$ cat src/rtl/cdce62002_sequencer.sv
// Power-up, program, lock-qualify and retry sequencer in front of the CDCE62002 SPI programmer.
// All outputs registered; prog_send is withheld while prog_busy is high (a restart then waits in WAIT_BUSY_LO).
`timescale 1ns/1ps
module cdce62002_sequencer #(
  parameter int POWERUP_CYCLES = 4000000,
  parameter int BUSY_TIMEOUT   = 64,
  parameter int LOCK_TIMEOUT   = 400000,
  parameter int LOCK_STABLE    = 4096,
  parameter int MAX_RETRIES    = 3,
  parameter int CNT_W          = 23
) (
  input  logic       clk,
  input  logic       reset,
  input  logic       restart,
  input  logic       prog_busy,
  input  logic       pll_lock_async,
  output logic       prog_send,
  output logic       clock_ready,
  output logic       clock_failed,
  output logic [1:0] attempt,
  output logic [2:0] state_dbg
);

  localparam logic [2:0] ST_POWERUP      = 3'd0;
  localparam logic [2:0] ST_SEND         = 3'd1;
  localparam logic [2:0] ST_WAIT_BUSY_HI = 3'd2;
  localparam logic [2:0] ST_WAIT_BUSY_LO = 3'd3;
  localparam logic [2:0] ST_LOCK_WAIT    = 3'd4;
  localparam logic [2:0] ST_LOCKED       = 3'd5;
  localparam logic [2:0] ST_RETRY        = 3'd6;
  localparam logic [2:0] ST_FAILED       = 3'd7;

  localparam int              ST_W    = $clog2(LOCK_STABLE) + 1;
  localparam logic [CNT_W-1:0] CNT_MAX = {CNT_W{1'b1}};
  localparam logic [ST_W-1:0]  STB_MAX = {ST_W{1'b1}};
  localparam logic [1:0]       ATT_MAX = 2'(MAX_RETRIES);

  logic [2:0]       state;
  logic [2:0]       next_state;
  logic [CNT_W-1:0] cnt;
  logic [ST_W-1:0]  stable;
  logic             lock_meta;
  logic             lock_s;
  logic             resend_pending;
  logic             take_restart;
  logic             enter;

  assign take_restart = restart && (state != ST_POWERUP);
  assign enter        = (next_state != state) || take_restart;
  assign state_dbg    = state;

  always_comb begin
    next_state = state;
    case (state)
      ST_POWERUP:
        if (cnt == CNT_W'(POWERUP_CYCLES - 1)) next_state = ST_SEND;
      ST_SEND:
        next_state = ST_WAIT_BUSY_HI;
      ST_WAIT_BUSY_HI:
        if (prog_busy) next_state = ST_WAIT_BUSY_LO;
        else if (cnt == CNT_W'(BUSY_TIMEOUT - 1)) next_state = ST_RETRY;
      ST_WAIT_BUSY_LO:
        if (!prog_busy) next_state = resend_pending ? ST_SEND : ST_LOCK_WAIT;
      ST_LOCK_WAIT:
        if (lock_s && (stable == ST_W'(LOCK_STABLE - 1))) next_state = ST_LOCKED;
        else if (cnt == CNT_W'(LOCK_TIMEOUT - 1)) next_state = ST_RETRY;
      ST_LOCKED:
        if (!lock_s) next_state = ST_RETRY;
      ST_RETRY:
        next_state = (attempt == ATT_MAX) ? ST_FAILED : ST_SEND;
      default:
        next_state = ST_FAILED;
    endcase
    // A restart during an in-flight transfer parks in WAIT_BUSY_LO and sends once busy drops.
    if (take_restart) next_state = prog_busy ? ST_WAIT_BUSY_LO : ST_SEND;
  end

  always_ff @(posedge clk) begin
    if (reset) begin
      state          <= ST_POWERUP;
      cnt            <= '0;
      stable         <= '0;
      lock_meta      <= 1'b0;
      lock_s         <= 1'b0;
      resend_pending <= 1'b0;
      prog_send      <= 1'b0;
      clock_ready    <= 1'b0;
      clock_failed   <= 1'b0;
      attempt        <= 2'd0;
    end else begin
      state     <= next_state;
      lock_meta <= pll_lock_async;
      lock_s    <= lock_meta;

      if (enter) cnt <= '0;
      else if (cnt != CNT_MAX) cnt <= cnt + 1'b1;

      if (enter || !lock_s || (state != ST_LOCK_WAIT)) stable <= '0;
      else if (stable != STB_MAX) stable <= stable + 1'b1;

      if (take_restart) resend_pending <= prog_busy;
      else if ((state == ST_WAIT_BUSY_LO) && !prog_busy) resend_pending <= 1'b0;

      prog_send   <= (next_state == ST_SEND);
      clock_ready <= (state == ST_LOCKED) && (next_state == ST_LOCKED);

      if (take_restart) clock_failed <= 1'b0;
      else if (next_state == ST_FAILED) clock_failed <= 1'b1;

      if (take_restart) attempt <= 2'd0;
      else if ((state == ST_RETRY) && (attempt != ATT_MAX)) attempt <= attempt + 1'b1;
    end
  end

endmodule

$ cat config.mk
export PLATFORM = asap7
export DESIGN_NAME = cdce62002_sequencer
export DESIGN_NICKNAME = d
export VERILOG_FILES = /design/src/rtl/cdce62002_sequencer.sv
export SDC_FILE = /design/constraint.sdc
export NUM_CORES = 1
export LEC_CHECK = 0
export ABC_CLOCK_PERIOD_IN_PS = 360
export BUFFER_PORTS_ARGS = -buffer_cell BUFx2_ASAP7_75t_R
export CAP_MARGIN = 25
export CORE_ASPECT_RATIO = 1.75
export CORE_UTILIZATION = 45
export CORNER = TC
export CTS_CLUSTER_SIZE = 30
export DETAILED_ROUTE_END_ITERATION = 12
export HOLD_SLACK_MARGIN = 12.0
export PLACE_DENSITY_LB_ADDON = 0.3
export SKIP_CTS_REPAIR_TIMING = 1
export SLEW_MARGIN = 10
export SYNTH_ARGS = -nofsm -noshare
export SYNTH_HDL_FRONTEND = slang
export SYNTH_SLANG_ARGS = --single-unit
$ cat constraint.sdc
# times in ps, capacitances in fF
create_clock -name clk -period 360 [get_ports clk]
set_input_delay 72 -clock clk [delete_from_list [all_inputs] [get_ports clk]]
set_output_delay 72 -clock clk [all_outputs]
set_load 2 [all_outputs]
==> results.sh, run 1 <==
export IMPL_status="completed"
export IMPL_finalHoldViolations=0
export IMPL_ant_nets=0
export IMPL_ir_drop_mv=4.05
export IMPL_min_period_over_period=0.965
export IMPL_cts_htree_levels=2
export IMPL_syn_inst=257
export IMPL_hp_class="input port to flip-flop"
export IMPL_setup_ws_ps=12.5
export IMPL_synth_common_cells="DFFHQNx1 (47), OR3x1 (30), AND3x1 (20)"
export IMPL_clockBufferDepth=2
export IMPL_core_area_um2=74.7
export IMPL_wl_um=613
export IMPL_grt_max_degree=24
export IMPL_nNetsFinal=294
export IMPL_ys_seq_area_frac=0.394
export IMPL_finalMaxSlewViolations=0
export IMPL_grt_setup_unrepaired="false"
export IMPL_io_buffers=12
export IMPL_crit_required_ps=417
export IMPL_yosys_area_top_type="DFFHQNx1"
export IMPL_die_w_um=8.64
export IMPL_grt_util_m3=0.166
export IMPL_fmax_ghz=2.88
export IMPL_critical_path_buf_inv_count=0
export IMPL_cp_max_fo=5
export IMPL_arrival_ps=404
export IMPL_synth_area_leaders="DFFHQNx1 (39%), OR3x1 (7.6%), AND3x1 (5.0%)"
export IMPL_numCtsBuffers=5
export IMPL_grt_pass1_wl_mm=1.03
export IMPL_n_antenna_cell=0
export IMPL_clk_pin_slew_ps=27
export IMPL_die_area_um2=118
export IMPL_insertion_delay_ps=59
export IMPL_worst_pin_slew_ps=98.7
export IMPL_num_rows=42
export IMPL_critPathCaptureType="flip-flop"
export IMPL_drt_initial_drc_count=38
export IMPL_synth_seq_cells=47
export IMPL_ios=13
export IMPL_syn_area_um2=34.7
export IMPL_synth_top_area_share=0.394
export IMPL_dp_hpwl_um=461
export IMPL_m4_usage=0.0131
export IMPL_skew_ps=3.76
export IMPL_start_kind="flip-flop"
export IMPL_syn_area_per_cell_um2=0.135
export IMPL_critical_path_slowest_cell="DFFHQNx1"
export IMPL_grt_pass1_vias=2370
export IMPL_start_util=0.465
export IMPL_cts_tree="done"
export IMPL_relSlewSlack=0.692
export IMPL_ys_flop_type="DFFHQNx1"
export IMPL_leakage_nw=40.1
export IMPL_synth_most_common_cell="DFFHQNx1"
export IMPL_pre_cts_ws_ps=9.50
export IMPL_grtUsageTotal=0.0676
export IMPL_wl_per_cell_um=1.64
export IMPL_area_delta_synth_final_pct=17.7
export IMPL_via_per_inst=6.48
export IMPL_grt_overflow=0
export IMPL_yosysUniqueCellTypes=32
export IMPL_place_gp_congestion=0.516
export IMPL_cpPeakStageDelay_ps=67
export IMPL_drc=0
export IMPL_yosysWarnings=1
export IMPL_crit_top_cell="OR4x1"
export IMPL_setup_viol=0
export IMPL_path_class="flip-flop to flip-flop"
export IMPL_async_reset_ff_frac=0
export IMPL_pwr_density_cell_nw_per_um2=9790
export IMPL_max_cap_viol_count=0
export IMPL_die_h_um=13.6
export IMPL_num_vias=2423
export IMPL_synth_nets=262
export IMPL_grtUsagem2=0.120
export IMPL_cts_sinks=47
export IMPL_dr_pass1_iters=3
export IMPL_top_usage_layer="M3"
export IMPL_min_period_ps=347
export IMPL_root_buffer="BUFx4"
export IMPL_crit_chain="OR4x1 -> OR4x1 -> OR4x1 -> OR3x1 -> NOR2x1 -> XNOR2x2 -> AND2x2"
export IMPL_layout_drive_gt1_share=0.355
export IMPL_crit_family="simple AND/OR/NAND/NOR gates"
export IMPL_tns_ps=0
==> cell usage in the layout, fill, tap and decap left out, types with 8 or more instances in the layout <==
cell / instances
DFFHQNx1: 47
OR3x1: 30
BUFx3: 22
AND3x1: 20
AND2x2: 16
OR4x1: 13
OAI21x1: 13
INVx1: 12
NOR2x1: 12
NAND2x1: 12
BUFx2: 12
OR2x2: 8
XOR2x2: 8
==> metrics by stage <==
step | std cells | total power [mW] | hold WS, ps | cell area, um^2 | util
after floorplan | 257 | 0.247 | 47.7 | 34.8 | -
after global placement | 366 | 0.261 | 48.7 | 39.3 | 0.526
after detailed placement | 366 | 0.262 | 49.4 | 39.3 | 0.526
after CTS | 374 | 0.401 | 28.1 | 40.9 | 0.547
after global routing | 374 | 0.409 | 26.6 | 40.9 | 0.547
final | 374 | 0.400 | 28.5 | 40.9 | 0.547
==> cell families after synthesis <==
kind of cell	count (synthesis)	synth area share
compound gates	39	0.129
xor+xnor	11	0.0508
buf+inv	25	0.0470
flops	47	0.394
simple gates	135	0.379
==> flip-flops by register name, summed over array words and instances (netlist names) <==
name,count
attempt,2
clock_failed,1
clock_ready,1
cnt,23
lock_meta,1
lock_s,1
prog_send,1
resend_pending,1
stable,13
state_dbg,3
==> where the power goes <==
group	switching, mW	internal [mW]	total, mW
registers	0.00623	0.165	0.172
logic	0.0471	0.0365	0.0836
clock network	0.0529	0.0919	0.145
==> worst paths after layout <==
path | endpoint | depth (start not counted) | slack, ps | start
worst max-delay path | cnt[21] | 7 | 13 | cnt[1]
worst min-delay path | lock_meta | 2 | 29 | pll_lock_async
worst max register to register | cnt[21] | 7 | 13 | cnt[1]
worst min register to register | lock_s | 1 | 47 | lock_meta
==> cell type report <==
type	count	area [um^2]
well taps	84	2.45
inverters	14	0.642
repair buffers	36	3.09
multi-input cells	185	19.4
clock buffers	8	1.59
flip-flops and latches	47	13.7
fillers	421	33.8
==> metal layers <==
| metal | routed length [um] | up-vias |
|---|---|---|
| M1 | - | 985 |
| M2 | 210 | 1346 |
| M3 | 361 | 80 |
| M4 | 26 | 12 |
| M5 | 15 | 0 |
| M6 | 0 | 0 |
| M7 | 0 | - |
Note: power is estimated with default switching activity, not from simulation.
==> run 2, diff against run 1 <==
Settings changed: CORE_UTILIZATION 45 to 55, CTS_BUF_LIST from default to BUFx4_ASAP7_75t_R BUFx8_ASAP7_75t_R BUFx16f_ASAP7_75t_R.
==> run 2 against run 1 <==
Power down 16%. Clock skew decreased by 0.11 ps. Combinational power decreased by 2%. Sequential power hardly changed. Setup slack worse by 0.65 ps. Critical path depth up 1. Largest cell class unchanged. Maximum frequency decreased by 0.19%. Clock power is 44% lower. Clock-buffer cell count down 1. Final area shrank 2.9%.
==> results.sh, run 2 (same netlist as run 1, synthesis figures left out) <==
export IMPL_grt_setup_unrepaired="false"
export IMPL_core_area_um2=60.9
export IMPL_drt_initial_drc_count=54
export IMPL_arrival_ps=395
export IMPL_start_util=0.570
export IMPL_layout_cells_non_filler=364
export IMPL_final_cell_mix="DFFHQNx1 (47), OR3x1 (30), AND3x1 (20), BUFx3 (19), AND2x2 (16)"
export IMPL_finalHoldViolations=0
export IMPL_root_buffer="BUFx4"
export IMPL_cts_tree="done"
export IMPL_crit_required_ps=407
export IMPL_num_vias=2354
export IMPL_reg2reg_depth=8
export IMPL_min_period_over_period=0.967
export IMPL_setup_viol=0
export IMPL_wl_per_cell_um=1.57
export IMPL_path_depth=8
export IMPL_drc=0
export IMPL_finalPower_mw=0.337
export IMPL_num_rows=38
export IMPL_ir_drop_mv=2.09
export IMPL_placed_area_um2=38.9
export IMPL_die_w_um=8.01
export IMPL_relSlewSlack=0.715
export IMPL_grt_max_degree=19
export IMPL_min_period_ps=348
export IMPL_n_antenna_cell=0
export IMPL_numCtsBuffers=5
export IMPL_wl_um=571
export IMPL_path_class="flip-flop to flip-flop"
export IMPL_nNetsFinal=292
export IMPL_layout_drive_gt1_share=0.351
export IMPL_finalInstanceArea_um2=39.7
export IMPL_grtUsageTotal=0.0744
export IMPL_critPathCaptureType="flip-flop"
export IMPL_io_buffers=12
export IMPL_status="completed"
export IMPL_dp_cells=356
export IMPL_cp_max_fo=7
export IMPL_min_path_cells=2
export IMPL_largest_reg_flops=23
export IMPL_grt_overflow=0
export IMPL_die_h_um=12.5
export IMPL_dr_pass1_iters=2
export IMPL_dp_hpwl_um=455
export IMPL_via_per_inst=6.47
export IMPL_cpPeakStageDelay_ps=83
export IMPL_ant_nets=0
export IMPL_max_cap_viol_count=0
export IMPL_ios=13
export IMPL_area_delta_synth_final_pct=14.3
export IMPL_grt_pass1_wl_um=956
export IMPL_final_common_cell="DFFHQNx1"
export IMPL_critical_path_buf_inv_count=1
export IMPL_worst_pin_slew_ps=91.3
export IMPL_rrSetupSlack_ps=12
export IMPL_finalMaxSlewViolations=0
export IMPL_top_register="cnt"
export IMPL_crit_family="simple AND/OR/NAND/NOR gates"
export IMPL_tns_ps=0
export IMPL_hp_class="input port to flip-flop"
export IMPL_cts_htree_levels=2
export IMPL_fmax_ghz=2.87
export IMPL_place_gp_congestion=0.518
export IMPL_insertion_delay_ps=57
export IMPL_multi_input_area_um2=19.4
export IMPL_cts_sinks=47
export IMPL_leakage_nw=38.4
export IMPL_pwr_density_cell_nw_per_um2=8490
export IMPL_regArea_um2=13.7
export IMPL_clockBufferDepth=2
export IMPL_fillers=325
export IMPL_clk_pin_slew_ps=25
export IMPL_die_area_um2=100
export IMPL_critical_path_slowest_cell="DFFHQNx1"
export IMPL_start_kind="flip-flop"
export IMPL_crit_chain="BUFx3 -> NAND2x1 -> OR5x1 -> OA33x2 -> OA211x2 -> NOR2x2 -> AND2x2 -> AND5x2"
export IMPL_grt_pass1_vias=2286
export IMPL_skew_ps=3.64
==> run 2: cell types whose count changed in the layout (fill, tap and decap cells not counted), sizes merged <==
| cell | delta |
|---|---|
| INV | +1 |
| BUF | -3 |
==> run 2: through the flow <==
stage	utilization	hold WS [ps]	setup slack (ps)
after global routing	0.652	26.9	3.00
final	0.652	30.6	11.9
after detailed placement	0.639	49.3	6.45
after CTS	0.652	29.1	12.5
after global placement	0.639	48.8	8.27
after floorplan	-	47.7	1.91
==> run 2: area by class of cell <==
type / instances / share of cell area
Sequential cell: 47 / 0.345
Multi-Input combinational cell: 185 / 0.489
Clock inverter: 1 / 0.00147
Timing Repair Buffer: 34 / 0.0749
Clock buffer: 7 / 0.0180
Tap cell: 76 / 0.0558
Inverter: 14 / 0.0162
==> run 2: layer usage <==
metal | part of all wire | GRT usage | wire length (um)
M2 | 0.34 | 0.126 | 195
M6 | 0 | 0 | 0
M5 | 0.032 | 0.0311 | 18
M3 | 0.58 | 0.184 | 334
M4 | 0.040 | 0.0178 | 23
M7 | 0 | 0 | 0
==> run 2: where the power goes <==
group	switching (mW)	internal, mW	leakage (nW)
logic	0.0444	0.0374	27.2
registers	0.00852	0.165	10.3
clock network	0.0457	0.0357	0.887
==> run 2: path summary, 6_finish.rpt <==
check,endpoint,start
worst max-delay path,clock_ready,state_dbg[1]
worst min register to register,lock_s,lock_meta
worst min-delay path,lock_meta,pll_lock_async
worst max register to register,clock_ready,state_dbg[1]
==> run 2: worst reg2reg max path, stage delays in order, from the launching register on <==
cell and delay [ps]:
DFFHQNx1 83, BUFx3 35, NAND2x1 14, OR5x1 49
OA33x2 38, OA211x2 44, NOR2x2 13, AND2x2 23
AND5x2 40
==> run 3, diff against run 2 <==
Settings changed: CORE_ASPECT_RATIO 1.75 to default.
==> run 3 against run 2 <==
Power grew 4.8%. Die area shrank 1.2%. Sequential power about the same. Flip-flop and latch count unchanged. Setup slack got worse by 3.1 ps. Cell count down 4.1%. Via count up 1.6%. Clock-buffer cell count fell by 1. Critical endpoint is now cnt[2]. Largest cell class unchanged. Largest power group unchanged.
==> results.sh, run 3 (same netlist as run 1, synthesis figures left out) <==
export IMPL_relSlewSlack=0.700
export IMPL_final_cell_mix="DFFHQNx1 (47), OR3x1 (30), BUFx3 (23), AND3x1 (20), AND2x2 (16)"
export IMPL_clk_pin_slew_ps=31
export IMPL_clockBufferDepth=2
export IMPL_grt_pass1_vias=2149
export IMPL_finalPower_mw=0.354
export IMPL_ios=13
export IMPL_start_kind="flip-flop"
export IMPL_hp_class="input port to flip-flop"
export IMPL_status="completed"
export IMPL_rrSetupSlack_ps=9
export IMPL_core_area_um2=61.7
export IMPL_setup_viol=0
export IMPL_n_antenna_cell=0
export IMPL_worstHoldStart="pll_lock_async"
export IMPL_reg2reg_depth=8
export IMPL_final_common_cell="DFFHQNx1"
export IMPL_largest_reg_flops=23
export IMPL_dp_hpwl_um=413
export IMPL_cts_tree="done"
export IMPL_finalHoldViolations=0
export IMPL_finalMaxSlewViolations=0
export IMPL_critPathCaptureType="flip-flop"
export IMPL_grt_overflow=0
export IMPL_numCtsBuffers=5
export IMPL_arrival_ps=397
export IMPL_drc=0
export IMPL_grt_pass1_wl_um=896
export IMPL_min_period_over_period=0.976
export IMPL_insertion_delay_ps=59
export IMPL_rr_startpoint="state_dbg[2]"
export IMPL_pwr_density_cell_nw_per_um2=8930
export IMPL_timing_rr_end="cnt[2]"
export IMPL_ant_nets=0
export IMPL_grt_setup_unrepaired="false"
export IMPL_cts_sinks=47
export IMPL_endpoint="cnt[2]"
export IMPL_worst_pin_slew_ps=95.9
export IMPL_path_class="flip-flop to flip-flop"
export IMPL_regArea_um2=13.7
export IMPL_tns_ps=0
export IMPL_die_w_um=9.95
export IMPL_die_area_um2=99.0
export IMPL_cp_max_fo=23
export IMPL_grt_max_degree=24
export IMPL_grtUsageTotal=0.0690
export IMPL_area_delta_synth_final_pct=14.0
export IMPL_nNetsFinal=295
export IMPL_place_gp_congestion=0.559
export IMPL_wl_um=542
export IMPL_wl_per_cell_um=1.55
export IMPL_min_period_ps=351
export IMPL_crit_required_ps=406
export IMPL_io_buffers=12
export IMPL_top_register="cnt"
export IMPL_drt_initial_drc_count=49
export IMPL_root_buffer="BUFx4"
export IMPL_cts_htree_levels=2
export IMPL_fmax_ghz=2.85
export IMPL_crit_start="state_dbg[2]"
export IMPL_num_vias=2392
export IMPL_via_per_inst=6.85
export IMPL_layout_drive_gt1_share=0.357
export IMPL_fillers=336
export IMPL_ir_drop_mv=2.02
export IMPL_multi_input_area_um2=19.4
export IMPL_dr_pass1_iters=2
export IMPL_leakage_nw=39.2
export IMPL_max_cap_viol_count=0
export IMPL_start_util=0.563
export IMPL_die_h_um=9.95
export IMPL_skew_ps=5.29
export IMPL_num_rows=29
run 3: cell count changes in the layout (fill, tap and decap cells not counted), sizes merged:
cell  before  now
BUF       41   43
INV       15   16
run 3: area by class of cell:
type,count,share of cell area
Multi-Input combinational cell,185,0.490
Clock buffer,6,0.0210
Timing Repair Buffer,37,0.0803
Tap cell,58,0.0427
Clock inverter,2,0.00368
Sequential cell,47,0.346
Inverter,14,0.0162
run 3: how the worst min path moves through the flow:
stage                endpoint  slack, ps  cells after the start
floorplan              lock_s         48                      1
global placement       lock_s         49                      1
detailed placement     lock_s         51                      1
CTS                 lock_meta         28                      2
global route        lock_meta         26                      2
finish              lock_meta         26                      2
run 3: critical path, cell delays in order, from the launching register on:
cell,delay (ps)
DFFHQNx1,83
NAND3x1,33
OR5x1,58
OR3x1,32
AND4x1,19
NOR2x1,10
AND4x2,41
BUFx6f,28
OA211x2,30
run 3: where the power goes:
group | switching [mW] | internal, mW | leakage, nW
clock | 0.0521 | 0.0463 | 1.26
sequential | 0.00621 | 0.165 | 10.3
combinational | 0.0461 | 0.0374 | 27.7
total | 0.104 | 0.249 | 39.2
run 3: layer usage:
| metal | track usage | share of wire | wire length [um] |
|---|---|---|---|
| M7 | 0 | 0 | 0 |
| M6 | 0 | 0 | 0 |
| M5 | 0.0177 | 0.018 | 10 |
| M4 | 0.0211 | 0.070 | 38 |
| M3 | 0.143 | 0.51 | 278 |
| M2 | 0.152 | 0.40 | 215 |
run 3: per-stage QoR:
stage	instance area [um^2]	hold WS (ps)	utilization	std cells	setup WS [ps]
floorplan	34.8	47.7	-	257	1.91
global placement	38.6	48.7	0.626	341	11.2
detailed placement	38.6	50.7	0.626	341	8.89
CTS	39.6	28.3	0.641	349	12.7
global route	39.6	26.0	0.641	349	1.82
finish	39.6	26.4	0.641	349	8.75
